## src/rtl/evm_ballot_controller_if.sv

```systemverilog
// rtl/evm_ballot_controller_if.sv - voter/officer inputs and vote/status outputs of the ballot controller
//
// Purpose: bundles the button, ballot-issue and tally-facing signals.
// master: drives buttons and BALLOT_EN, observes vote pulses and status.
// slave : the ballot controller itself.
interface evm_ballot_controller_if;
    logic       P1_BTN;
    logic       P2_BTN;
    logic       P3_BTN;
    logic       NOTA_BTN;
    logic       BALLOT_EN;
    logic       P1;
    logic       P2;
    logic       P3;
    logic       NOTA;
    logic       READY;
    logic       MULTI_ERR;
    logic       TIMEOUT;
    logic [7:0] BALLOTS_CAST;

    modport master (
        output P1_BTN, P2_BTN, P3_BTN, NOTA_BTN, BALLOT_EN,
        input  P1, P2, P3, NOTA, READY, MULTI_ERR, TIMEOUT, BALLOTS_CAST
    );

    modport slave (
        input  P1_BTN, P2_BTN, P3_BTN, NOTA_BTN, BALLOT_EN,
        output P1, P2, P3, NOTA, READY, MULTI_ERR, TIMEOUT, BALLOTS_CAST
    );
endinterface

```

## src/rtl/evm_ballot_controller.sv

```systemverilog
// rtl/evm_ballot_controller.sv - button conditioning and one-vote-per-ballot FSM for the EVM tally
//
// Purpose: synchronises and debounces the four voter buttons, accepts exactly one
// unambiguous press per officer-issued ballot and emits one-cycle vote pulses.
// Ports:
//   CLK     - system clock shared with the tally block
//   CLEAR_N - asynchronous active-low reset
//   bus     - slave side of evm_ballot_controller_if (buttons, BALLOT_EN,
//             P1/P2/P3/NOTA pulses, READY, MULTI_ERR, TIMEOUT, BALLOTS_CAST)
module evm_ballot_controller #(
    parameter int DEBOUNCE_CYCLES = 4,
    parameter int TIMEOUT_CYCLES  = 1000
) (
    input  logic                     CLK,
    input  logic                     CLEAR_N,
    evm_ballot_controller_if.slave   bus
);
    localparam logic [2:0] S_IDLE    = 3'd0;
    localparam logic [2:0] S_ARMED   = 3'd1;
    localparam logic [2:0] S_CAST    = 3'd2;
    localparam logic [2:0] S_RELEASE = 3'd3;
    localparam logic [2:0] S_REJECT  = 3'd4;

    localparam logic [15:0] DB_LAST = 16'(DEBOUNCE_CYCLES - 1);
    localparam logic [23:0] TO_LAST = 24'(TIMEOUT_CYCLES - 1);

    // Bit order everywhere: 0 = P1, 1 = P2, 2 = P3, 3 = NOTA.
    logic [3:0]  w_raw;
    logic [3:0]  r_sync1;
    logic [3:0]  r_sync2;
    logic [3:0]  r_deb;
    logic [3:0]  r_deb_q;
    logic [15:0] r_db_cnt [4];
    logic        r_ben_q;
    logic [2:0]  r_state;
    logic [2:0]  w_next;
    logic [1:0]  r_vote;
    logic [23:0] r_to_cnt;
    logic [7:0]  r_cast_cnt;

    logic [3:0]  w_press;
    logic [2:0]  w_nheld;
    logic        w_held;
    logic        w_ben_edge;
    logic        w_multi_press;
    logic        w_single_press;
    logic        w_expire;

    assign w_raw          = {bus.NOTA_BTN, bus.P3_BTN, bus.P2_BTN, bus.P1_BTN};
    assign w_press        = r_deb & ~r_deb_q;
    assign w_nheld        = 3'($countones(r_deb));
    assign w_held         = |r_deb;
    assign w_ben_edge     = bus.BALLOT_EN & ~r_ben_q;
    // A new edge while another button is already down is ambiguous, so it is
    // rejected even though only one bit has an edge this cycle.
    assign w_multi_press  = (|w_press) && (w_nheld >= 3'd2);
    assign w_single_press = (|w_press) && (w_nheld == 3'd1);
    assign w_expire       = (r_to_cnt == TO_LAST);

    always_ff @(posedge CLK or negedge CLEAR_N) begin
        if (!CLEAR_N) begin
            r_sync1 <= '0;
            r_sync2 <= '0;
            r_deb   <= '0;
            r_deb_q <= '0;
            r_ben_q <= 1'b0;
            for (int i = 0; i < 4; i++) r_db_cnt[i] <= '0;
        end else begin
            r_sync1 <= w_raw;
            r_sync2 <= r_sync1;
            r_deb_q <= r_deb;
            r_ben_q <= bus.BALLOT_EN;
            for (int i = 0; i < 4; i++) begin
                if (r_sync2[i] == r_deb[i]) begin
                    r_db_cnt[i] <= '0;
                end else if (r_db_cnt[i] == DB_LAST) begin
                    r_deb[i]    <= ~r_deb[i];
                    r_db_cnt[i] <= '0;
                end else begin
                    r_db_cnt[i] <= r_db_cnt[i] + 16'd1;
                end
            end
        end
    end

    always_comb begin
        w_next = r_state;
        case (r_state)
            S_IDLE:    if (w_ben_edge) w_next = S_ARMED;
            S_ARMED: begin
                if (w_multi_press)       w_next = S_REJECT;
                else if (w_single_press) w_next = S_CAST;
                else if (w_expire)       w_next = S_IDLE;
            end
            S_CAST:    w_next = S_RELEASE;
            S_RELEASE: if (!w_held) w_next = S_IDLE;
            // Expiry wins over the release wait.
            S_REJECT: begin
                if (w_expire)     w_next = S_IDLE;
                else if (!w_held) w_next = S_ARMED;
            end
            default:   w_next = S_IDLE;
        endcase
    end

    always_ff @(posedge CLK or negedge CLEAR_N) begin
        if (!CLEAR_N) begin
            r_state    <= S_IDLE;
            r_vote     <= 2'd0;
            r_to_cnt   <= '0;
            r_cast_cnt <= '0;
        end else begin
            r_state <= w_next;
            if (r_state == S_ARMED && !w_multi_press && w_single_press)
                r_vote <= {w_press[3] | w_press[2], w_press[3] | w_press[1]};
            // The timeout spans ARMED and REJECT together; only a fresh ballot restarts it.
            if (r_state == S_IDLE && w_ben_edge)
                r_to_cnt <= '0;
            else if (r_state == S_ARMED || r_state == S_REJECT)
                r_to_cnt <= r_to_cnt + 24'd1;
            if (r_state == S_CAST)
                r_cast_cnt <= r_cast_cnt + 8'd1;
        end
    end

    // Outputs decode registered state only, so CLEAR_N drops them immediately.
    assign bus.P1           = (r_state == S_CAST) && (r_vote == 2'd0);
    assign bus.P2           = (r_state == S_CAST) && (r_vote == 2'd1);
    assign bus.P3           = (r_state == S_CAST) && (r_vote == 2'd2);
    assign bus.NOTA         = (r_state == S_CAST) && (r_vote == 2'd3);
    assign bus.READY        = (r_state == S_ARMED);
    assign bus.MULTI_ERR    = (r_state == S_ARMED) && w_multi_press;
    assign bus.TIMEOUT      = w_expire &&
                              (((r_state == S_ARMED) && !w_multi_press && !w_single_press) ||
                               (r_state == S_REJECT));
    assign bus.BALLOTS_CAST = r_cast_cnt;
endmodule

```

## src/flat_wrapper.sv

```systemverilog
// flat-port wrapper written by rule: the top's interface ports become plain ports
module evm_ballot_controller_flat 
#(
    parameter int DEBOUNCE_CYCLES = 4,
    parameter int TIMEOUT_CYCLES  = 1000
)
  (CLK, CLEAR_N, bus_P1_BTN, bus_P2_BTN, bus_P3_BTN, bus_NOTA_BTN, bus_BALLOT_EN, bus_P1, bus_P2, bus_P3, bus_NOTA, bus_READY, bus_MULTI_ERR, bus_TIMEOUT, bus_BALLOTS_CAST);
  evm_ballot_controller_if bus_i ();
  input  logic CLK;
  input  logic CLEAR_N;
  input wire logic [$bits(bus_i.P1_BTN)-1:0] bus_P1_BTN;
  input wire logic [$bits(bus_i.P2_BTN)-1:0] bus_P2_BTN;
  input wire logic [$bits(bus_i.P3_BTN)-1:0] bus_P3_BTN;
  input wire logic [$bits(bus_i.NOTA_BTN)-1:0] bus_NOTA_BTN;
  input wire logic [$bits(bus_i.BALLOT_EN)-1:0] bus_BALLOT_EN;
  output wire logic [$bits(bus_i.P1)-1:0] bus_P1;
  output wire logic [$bits(bus_i.P2)-1:0] bus_P2;
  output wire logic [$bits(bus_i.P3)-1:0] bus_P3;
  output wire logic [$bits(bus_i.NOTA)-1:0] bus_NOTA;
  output wire logic [$bits(bus_i.READY)-1:0] bus_READY;
  output wire logic [$bits(bus_i.MULTI_ERR)-1:0] bus_MULTI_ERR;
  output wire logic [$bits(bus_i.TIMEOUT)-1:0] bus_TIMEOUT;
  output wire logic [$bits(bus_i.BALLOTS_CAST)-1:0] bus_BALLOTS_CAST;
  assign bus_i.P1_BTN = bus_P1_BTN;
  assign bus_i.P2_BTN = bus_P2_BTN;
  assign bus_i.P3_BTN = bus_P3_BTN;
  assign bus_i.NOTA_BTN = bus_NOTA_BTN;
  assign bus_i.BALLOT_EN = bus_BALLOT_EN;
  assign bus_P1 = bus_i.P1;
  assign bus_P2 = bus_i.P2;
  assign bus_P3 = bus_i.P3;
  assign bus_NOTA = bus_i.NOTA;
  assign bus_READY = bus_i.READY;
  assign bus_MULTI_ERR = bus_i.MULTI_ERR;
  assign bus_TIMEOUT = bus_i.TIMEOUT;
  assign bus_BALLOTS_CAST = bus_i.BALLOTS_CAST;
  evm_ballot_controller #(.DEBOUNCE_CYCLES(DEBOUNCE_CYCLES), .TIMEOUT_CYCLES(TIMEOUT_CYCLES)) u_core (.CLK(CLK), .CLEAR_N(CLEAR_N), .bus(bus_i));
endmodule
```

## config.mk

```make
export PLATFORM = asap7
export DESIGN_NAME = evm_ballot_controller_flat
export DESIGN_NICKNAME = d
export VERILOG_FILES = /design/src/rtl/evm_ballot_controller_if.sv /design/src/rtl/evm_ballot_controller.sv /design/src/flat_wrapper.sv
export SDC_FILE = /design/constraint.sdc
export NUM_CORES = 1
export LEC_CHECK = 0
export BUFFER_PORTS_ARGS = -buffer_cell BUFx2_ASAP7_75t_R
export CORE_UTILIZATION = 35
export CORNER = BC
export DETAILED_ROUTE_END_ITERATION = 16
export HOLD_SLACK_MARGIN = 10.0
export PLACE_DENSITY = 0.53
export SYNTH_ARGS = -nofsm -noshare
export SYNTH_HDL_FRONTEND = slang
export SYNTH_SLANG_ARGS = --single-unit
```

## constraint.sdc

```tcl
# times in ps, capacitances in fF
create_clock -name CLK -period 280 [get_ports CLK]
set_input_delay 14 -clock CLK [delete_from_list [all_inputs] [get_ports CLK]]
set_output_delay 14 -clock CLK [all_outputs]
set_load 0.5 [all_outputs]
```

==> results of run 1 <==
==> cells in the mapped netlist (all sizes together) <==
cell | number | area share (%)
AND2 | 32 | 3.3
AND3 | 58 | 5.9
AND4 | 18 | 2.2
AND5 | 4 | 0.55
AO21 | 4 | 0.41
AO211 | 1 | 0.27
AO22 | 2 | 0.31
AO221 | 1 | 0.17
AOI21 | 9 | 1.2
AOI22 | 3 | 0.51
AOI221 | 1 | 0.24
BUF | 17 | 1.6
DFFASRHQN | 118 | 52
INV | 26 | 1.3
MAJ | 1 | 0.15
NAND2 | 46 | 4.7
NAND3 | 3 | 0.56
NOR2 | 8 | 0.82
NOR3 | 1 | 0.19
OA21 | 4 | 0.48
OA211 | 8 | 1.1
OA33 | 1 | 0.17
OAI21 | 29 | 4.0
OR2 | 22 | 2.3
OR3 | 35 | 3.7
OR4 | 25 | 3.0
OR5 | 15 | 2.0
TIEHI | 1 | 0.051
XNOR2 | 10 | 1.9
XOR2 | 24 | 4.5
==> final timing paths <==
| check | start | to | slack [ps] | cells after the start |
|---|---|---|---|---|
| max | u_core.r_state[1]$_DFFE_PN0P_ | bus_TIMEOUT | 15 | 7 |
| min | CLEAR_N | u_core.r_db_cnt[14]$_DFF_PN0_ | 8 | 5 |
| max reg2reg | u_core.r_db_cnt[50]$_DFF_PN0_ | u_core.r_db_cnt[63]$_DFF_PN0_ | 32 | 5 |
| min reg2reg | u_core.r_sync1[3]$_DFF_PN0_ | u_core.r_sync2[3]$_DFF_PN0_ | 29 | 1 |
| max in group asynchronous | CLEAR_N | u_core.r_state[1]$_DFFE_PN0P_ | 232 | 5 |
| min in group CLK | bus_BALLOT_EN | u_core.r_ben_q$_DFF_PN0_ | 18 | 6 |
==> flip-flops by register name, summed over array words and instances, names as in the netlist <==
register	cells
u_core.r_to_cnt	24
u_core.bus.BALLOTS_CAST	8
u_core.r_state	3
u_core.r_ben_q	1
u_core.r_deb_q	4
u_core.r_deb	4
u_core.r_vote	2
u_core.r_sync2	4
u_core.r_sync1	4
u_core.r_db_cnt	64
==> cell type report <==
class | count | area [um2]
Multi-Input combinational cell | 365 | 38.16
Inverter | 26 | 1.137
Fill cell | 1156 | 136.6
Tap cell | 114 | 3.324
Clock buffer | 26 | 4.811
Tie cell | 118 | 5.161
Sequential cell | 118 | 44.73
Timing Repair Buffer | 65 | 4.943
Clock inverter | 6 | 0.4374
==> layer usage <==
layer | global-route usage [%] | part of all wire, %
M5 | 1.495 | 1.7
M6 | 0 | 0
M2 | 13.84 | 42
M4 | 2.045 | 5.3
M7 | 0 | 0
M3 | 12.14 | 51
==> tightest hold or removal path, stage by stage <==
cell and delay, ps:
BUFx2 10, BUFx2 11, BUFx2 12, BUFx2 16, BUFx6f 31
==> report_power, final <==
part | switching, mW | internal [mW] | total, mW
Clock | 0.267 | 0.480 | 0.747
Sequential | 0.124 | 0.564 | 0.688
Combinational | 0.315 | 0.307 | 0.623
==> stage by stage <==
stage | instances | util, % | hold slack, ps | cell area, um2 | setup slack [ps]
finish | 838 | 42.91 | 7.946 | 102.7 | 14.58
global route | 838 | 42.91 | 13.62 | 102.7 | 4.247
CTS | 838 | 42.91 | 14.01 | 102.7 | 11.57
detailed placement | 772 | 39.68 | 15.12 | 94.97 | 35.37
global placement | 772 | 39.68 | 15.11 | 94.97 | 36.74
floorplan | 644 | - | -2.904 | 90.53 | 40.40
==> logic make-up (layout without fill, tap and decap cells) <==
family                   after synthesis  in the layout
AO/OA/AOI/OAI                         63             63
XOR/XNOR                              34             34
adder cells (fa/ha/maj)                1              1
buffers and inverters                 43            123
flip-flops                           118            118
other                                  1            118
AND/OR/NAND/NOR                      267            267
==> what timing repair did <==
item	CTS	global route
hold endpoints to repair	52	0
hold buffers	34	0
setup buffers	0	0
==> cell usage in the layout, fill, tap and decap left out, drive strengths merged, types with 2 or more instances in the layout <==
| cell type | n |
|---|---|
| OR2 | 22 |
| AND2 | 32 |
| AND3 | 58 |
| XNOR2 | 10 |
| AO22 | 2 |
| OA21 | 4 |
| OA211 | 8 |
| NOR2 | 8 |
| NAND2 | 46 |
| BUF | 91 |
| NAND3 | 3 |
| OR3 | 35 |
| DFFASRHQN | 118 |
| AND4 | 18 |
| TIEHI | 118 |
| OAI21 | 29 |
| AND5 | 4 |
| AOI21 | 9 |
| OR4 | 25 |
| OR5 | 15 |
| INV | 32 |
| AOI22 | 3 |
| AO21 | 4 |
| XOR2 | 24 |
==> results_dict.tcl, run 1 <==
set metrics [dict create \
    status "finished, final reports clean" \
    cts_resized 0 \
    synth_xor_xnor_area_share_pct 6.384 \
    synth_comb_area_leader "simple AND/OR/NAND/NOR gates" \
    syn_avg_cell_area_um2 0.1621 \
    wl_um 1446 \
    synth-simple-area-share_pct 29.29 \
    overflow 0 \
    max_freq_mhz 3768 \
    clkTransAtPathRegs_ps 11 \
    synth_cell_types 35 \
    min_period_ps 265.4 \
    viasPerCell 6.648 \
    cts_buffers 17 \
    worstSetupPathType "reg2out" \
    num_vias 5571 \
    cts_tree "done" \
    initial_core_util_pct 35.68 \
    yosysWarnings 1 \
    die_area_um2 310.5 \
    clk_path_buf_depth 2 \
    area_delta_synth_final_pct 20.25 \
    period_share_pct 94.79 \
    syn_inst 527 \
    synth-adder-area-share_pct 0.1536 \
    insertion_delay_ps 62 \
    startpoint_type "register" \
    wl_per_cell_um 1.726 \
    grt_start_max_net_pins 74 \
    crit_chain "INVx1, BUFx3, OR3x1, OR3x1, OAI21x1, AND2x2, BUFx2" \
    drv_cap 0 \
    leakage_nw 48.42 \
    worst_pin_slew_ps 105.4 \
    fp-row-count 57 \
    fin_total_pwr_mw 2.058 \
    grt_setup_unrepaired "false" \
    maxSlewViolCount 0 \
    grtUsageTotal_pct 6.019 \
    min-delay-path-class "in2async" \
    syn-cell-area_um2 85.41 \
    crit_fanout 6 \
    cts-root-buf "BUFx4" \
    required_ps 266 \
    slowest_delay_ps 55 \
    hpwl_um 992.2 \
    grt_pass1_wl_um 2439 \
    drtAntennaViolNets 0 \
    slew_headroom_pct 67.06 \
    p_per_area_nw_per_um2 20040 \
    grt_pass1_vias 5215 \
    wl_m2_um 612 \
    h-tree-depth 4 \
    cts.sinks 118 \
    place_congestion 0.5379 \
    wl_m4_um 76 \
    setup_viol 0 \
    final_nets 718 \
    crit_buf_inv 3 \
    fin_skew_ps 4.502 \
    drtIter0Drc 168 \
    critical_path.top_delay_family "simple AND/OR/NAND/NOR gates" \
    chipHeight_um 17.62 \
    crit_slowest_cell "DFFASRHQNx1" \
    peakVddDrop_v 0.006659 \
    tns_ps 0 \
    fp.dieW_um 17.62 \
    hold_viol_final 0 \
    diodes 0 \
    drt-pass1-iter-count 3 \
    drc 0 \
    seq_area_frac_synth_pct 52.37 \
    io_pins 22 \
    yosys_register_bits 118 \
    wl_m3_um 733 \
    crit_path_end_kind "primary output" \
    arrival_ps 251 \
    coreArea_um2 239.3 \
    port_buffers 21 \
    worst_path_most_repeated_cell "OR3x1" \
    synth-compound-area-share_pct 8.843 \
    drive_gt1_share_pct 28.31 \
]
(Power assumes the default switching activity.)
==> run 2, diff against run 1 <==
CELL_PAD_IN_SITES_DETAIL_PLACEMENT = 0   (was not set)
CELL_PAD_IN_SITES_GLOBAL_PLACEMENT = 2   (was not set)
PLACE_DENSITY = 0.68   (was 0.53)
==> run 2 against run 1 <==
  * Routed wire length rose by 2.4%
  * Via count decreased by 0.70%
  * Clock power about the same
  * Sequential power is essentially flat
  * First-iteration DRC count is 35% lower
  * Cell area about the same
  * Sequential share of layout area hardly changed
  * Critical path depth decreased by 1
  * Die area unchanged
  * Setup slack better by 2.0 ps
  * Highest routed layer unchanged
  * Non-clock buffer count is 2 higher
==> results_dict.tcl, run 2 (same netlist as run 1, synthesis figures left out) <==
set metrics [dict create \
    status "finished, final reports clean" \
    drv_cap 0 \
    clkTransAtPathRegs_ps 11 \
    insertion_delay_ps 61 \
    switchingPower_mw 0.6950 \
    die_area_um2 310.5 \
    h-tree-depth 4 \
    worst_pin_slew_ps 240.1 \
    cts-root-buf "BUFx4" \
    io_pins 22 \
    power_frac_comb_pct 30.8 \
    utilization_pct 42.94 \
    setup_viol 0 \
    initial_core_util_pct 35.68 \
    postCtsHoldBufs 34 \
    drtAntennaViolNets 0 \
    hpwl_um 1020 \
    required_ps 266 \
    arrival_ps 249 \
    clockPowerShare_pct 36.1 \
    grtUsageTotal_pct 6.119 \
    busiest_layer "M2" \
    cts_resized 0 \
    p_int_mw 1.371 \
    fp-row-count 57 \
    final_cell_mix "118 x DFFASRHQNx1, 118 x TIEHIx1, 58 x AND3x1, 57 x BUFx2, 46 x NAND2x1" \
    min-delay-path-class "in2async" \
    drc 0 \
    port_buffers 21 \
    place_congestion 0.5611 \
    max_freq_mhz 3796 \
    filler_cell_count 1232 \
    largest_reg_flops 64 \
    grt_start_max_net_pins 64 \
    drtIter0Drc 109 \
    regMostFlops "u_core.r_db_cnt" \
    period_share_pct 94.08 \
    hold_viol_final 0 \
    use_m3_pct 12.33 \
    clk_path_buf_depth 2 \
    cts_buffers 17 \
    coreArea_um2 239.3 \
    cts_tree "done" \
    leakage_nw 48.58 \
    use_m2_pct 13.99 \
    num_vias 5532 \
    cts.sinks 118 \
    fp.dieW_um 17.62 \
    area_delta_synth_final_pct 20.33 \
    drt-pass1-iter-count 2 \
    chipHeight_um 17.62 \
    switching_share_pct 33.64 \
    crit_path_end_kind "primary output" \
    wl_per_cell_um 1.770 \
    final_nets 720 \
    p_per_area_nw_per_um2 20100 \
    overflow 0 \
    worstSetupPathType "reg2out" \
    postCtsSetupBuffers 0 \
    wl_um 1480 \
    drive_gt1_share_pct 28.12 \
    use_m4_pct 2.071 \
    startpoint_type "register" \
    peakVddDrop_v 0.005288 \
    slew_headroom_pct 24.98 \
    fin_skew_ps 3.487 \
    maxSlewViolCount 0 \
    tns_ps 0 \
    viasPerCell 6.617 \
    grt_pass1_vias 5100 \
    diodes 0 \
    min_period_ps 263.4 \
    p_seq_share_pct 33.2 \
    crit_fanout 7 \
    grt_pass1_wl_um 2452 \
    grt_setup_unrepaired "false" \
]
[run 2: cell types whose count changed in the layout (fill, tap and decap cells not counted), sizes merged]
cell / delta
INV: -5
BUF: +3
[run 2: final cells by class]
cell class                 instances  area (um2)  share of cell area, %
multi-input combinational        365       38.16                  37.13
tie                              118       5.161                  5.022
inverter                          26       1.137                  1.107
clock inverter                     1     0.08748                0.08512
sequential                       118       44.73                  43.52
timing repair buffer              67       5.132                  4.994
tap                              114       3.324                  3.235
clock buffer                      27       5.045                  4.909
[run 2: layer usage]
metal / wire (um) / vias up
M7: 0 / -
M3: 759 / 138
M5: 28 / 0
M1: - / 2123
M6: 0 / 0
M2: 630 / 3243
M4: 62 / 28
[run 2: final timing paths]
check | startpoint | to | slack, ps | cells after the start
max in group asynchronous | CLEAR_N | u_core.r_db_cnt[26]$_DFF_PN0_ | 191 | 5
min reg2reg | u_core.r_sync1[0]$_DFF_PN0_ | u_core.r_sync2[0]$_DFF_PN0_ | 29 | 1
min | CLEAR_N | u_core.r_state[0]$_DFFE_PN0P_ | 16 | 6
max reg2reg | u_core.r_db_cnt[50]$_DFF_PN0_ | u_core.r_db_cnt[63]$_DFF_PN0_ | 32 | 5
min in group CLK | bus_BALLOT_EN | u_core.r_ben_q$_DFF_PN0_ | 17 | 6
max | u_core.r_deb[3]$_DFFE_PN0P_ | bus_TIMEOUT | 17 | 6
[run 2: metrics by stage]
step | cell area (um2) | setup slack, ps | std cells | hold slack [ps] | power (mW)
after floorplan | 90.53 | 40.40 | 644 | -2.904 | 1.216
after global placement | 95.16 | 36.07 | 774 | 15.04 | 1.318
after detailed placement | 95.16 | 35.02 | 774 | 15.13 | 1.321
after CTS | 102.8 | 13.39 | 836 | 14.46 | 2.084
after global routing | 102.8 | 5.011 | 836 | 14.71 | 2.144
final | 102.8 | 16.56 | 836 | 16.06 | 2.066
[run 2: critical path: stages (launching register included)]
cell         delay (ps)
DFFASRHQNx1          63
INVx1                27
AO22x1               31
OR3x1                28
OAI21x1               7
AND2x2               17
BUFx2                13
[run 2: power groups by stage]
stage | combinational [mW] | sequential [mW] | clock, mW
finish | 0.636 | 0.685 | 0.745
floorplan | 0.545 | 0.671 | 0
global route | 0.668 | 0.694 | 0.782
global placement | 0.624 | 0.694 | 0
CTS | 0.638 | 0.687 | 0.759
detailed placement | 0.626 | 0.695 | 0
==> run 3, diff against run 2 <==
CTS_BUF_LIST = BUFx4_ASAP7_75t_R   (was not set)
==> run 3 against run 2 <==
  * Critical path depth unchanged
  * Flip-flop and latch count unchanged
  * Worst hold slack better by 1.2 ps
  * Setup slack improved by 7.1 ps
  * Sequential share of layout area is 1.2 points higher
  * Combinational power barely moved
  * First-iteration DRC count is 4.6% higher
  * Clock skew rose by 0.10 ps
  * Global-route usage unchanged
  * Critical endpoint unchanged
  * Highest routed layer unchanged
==> results_dict.tcl, run 3 (same netlist as run 1, synthesis figures left out) <==
set metrics [dict create \
    crit_fanout 7 \
    multi_input_area_um2 38.16 \
    h-tree-depth 4 \
    grtUsageTotal_pct 6.119 \
    final_nets 717 \
    peakVddDrop_v 0.005283 \
    crit_buf_inv 2 \
    worst_pin_slew_ps 164.6 \
    fp.dieW_um 17.62 \
    drtAntennaViolNets 0 \
    drc 0 \
    filler_cell_count 1244 \
    insertion_delay_ps 54 \
    slowest_delay_ps 64 \
    fp-row-count 57 \
    largest_reg_flops 64 \
    min_period_ps 256.4 \
    coreArea_um2 239.3 \
    clkTransAtPathRegs_ps 16 \
    final_cell_mix "118 x DFFASRHQNx1, 118 x TIEHIx1, 58 x AND3x1, 51 x BUFx2, 46 x NAND2x1" \
    p_per_area_nw_per_um2 17230 \
    cts_tree "done" \
    cts-root-buf "BUFx4" \
    max_freq_mhz 3901 \
    regMostFlops "u_core.r_db_cnt" \
    switchingPower_mw 0.6719 \
    grt_setup_unrepaired "false" \
    arrival_ps 242 \
    maxSlewViolCount 0 \
    overflow 0 \
    switching_share_pct 39.01 \
    postCtsSetupBuffers 0 \
    wl_um 1491 \
    startpoint_type "register" \
    status "finished, final reports clean" \
    grt_pass1_vias 5118 \
    leakage_nw 45.50 \
    period_share_pct 91.55 \
    ff_latch_area_um2 44.73 \
    drtIter0Drc 114 \
    clk_path_buf_depth 2 \
    die_area_um2 310.5 \
    grt_pass1_wl_um 2450 \
    p_seq_share_pct 39.6 \
    worstSetupPathType "reg2out" \
    place_area_um2 95.16 \
    power_frac_comb_pct 36.9 \
    setup_viol 0 \
    cts.sinks 118 \
    crit_path_end_kind "primary output" \
    stdcell_area_um2 99.96 \
    port_buffers 21 \
    fin_skew_ps 3.588 \
    diodes 0 \
    chipHeight_um 17.62 \
    hold_viol_final 0 \
    grt_start_max_net_pins 44 \
    hpwl_um 1020 \
    initial_core_util_pct 35.68 \
    drive_gt1_share_pct 27.82 \
    min-delay-path-class "in2reg" \
    area_delta_synth_final_pct 17.04 \
    wl_per_cell_um 1.790 \
    tns_ps 0 \
    drt-pass1-iter-count 3 \
    p_int_mw 1.050 \
    crit_slowest_cell "DFFASRHQNx1" \
    slew_headroom_pct 48.58 \
    crit_chain "INVx1, AO22x1, OR3x1, OAI21x1, AND2x2, BUFx2" \
    viasPerCell 6.682 \
    cts_buffers 17 \
    num_vias 5566 \
    required_ps 266 \
    io_pins 22 \
    cts_resized 0 \
    critical_path.top_delay_family "flip-flops" \
    place_congestion 0.5611 \
    clockPowerShare_pct 23.5 \
    drv_cap 0 \
]
[run 3: cell types whose count changed in the layout (fill, tap and decap cells not counted)]
cell	delta
INVx2	+7
BUFx10	-16
BUFx12	-4
BUFx8	-3
BUFx2	-6
BUFx4	+19
[run 3: final cells by class]
type	count	share of cell area (%)
clock buffers	20	2.042
clock inverters	8	0.4959
inverters	26	1.138
multi-input cells	365	38.17
flip-flops and latches	118	44.75
well taps	114	3.326
tie cells	118	5.163
repair buffers	64	4.915
[run 3: power by group through the flow]
stage / logic (mW) / clock network, mW / registers, mW
2_1_floorplan: 0.545 / 0 / 0.671
3_5_place_dp: 0.626 / 0 / 0.695
3_3_place_gp: 0.624 / 0 / 0.694
5_1_grt: 0.667 / 0.436 / 0.692
6_report: 0.635 / 0.405 / 0.682
4_1_cts: 0.638 / 0.417 / 0.684
[run 3: final timing paths]
path	slack [ps]	to	cells past startpoint	from
setup / recovery	24	bus_TIMEOUT	6	u_core.r_deb[3]$_DFFE_PN0P_
hold / removal	17	u_core.r_sync1[0]$_DFF_PN0_	6	bus_P1_BTN
setup reg to reg	32	u_core.r_db_cnt[63]$_DFF_PN0_	5	u_core.r_db_cnt[50]$_DFF_PN0_
hold reg to reg	30	u_core.r_sync2[0]$_DFF_PN0_	1	u_core.r_sync1[0]$_DFF_PN0_
max in group asynchronous	193	u_core.r_db_cnt[8]$_DFF_PN0_	6	CLEAR_N
min in group asynchronous	20	u_core.r_state[0]$_DFFE_PN0P_	6	CLEAR_N
[run 3: worst register-to-register path: stages (launching register included)]
cell and delay (ps):
DFFASRHQNx1 51, OR5x1 47, OR5x1 57, OR4x2 41, XOR2x2 25, AND2x2 14
[run 3: per-layer routing]
layer	vias up	routed length [um]	GRT usage, %
M6	0	0	0
M7	-	0	0
M4	33	64	2.020
M3	133	759	12.37
M2	3283	638	14.06
M5	0	28	1.548
M1	2117	-	-
[run 3: through the flow]
step / power, mW / setup slack [ps] / std cells / hold WS [ps] / util (%)
final: 1.722 / 23.65 / 833 / 17.25 / 41.76
after CTS: 1.739 / 19.86 / 833 / 14.47 / 41.76
after global placement: 1.318 / 36.07 / 774 / 15.04 / 39.76
after floorplan: 1.216 / 40.40 / 644 / -2.904 / -
after global routing: 1.795 / 11.53 / 833 / 12.94 / 41.76
after detailed placement: 1.321 / 35.02 / 774 / 15.13 / 39.76
[run 3: repair_timing]
| item | CTS | global route |
|---|---|---|
| hold endpoints to repair | 69 | 0 |
| hold buffers | 31 | 0 |
| endpoints found under the setup margin | 0 | 0 |
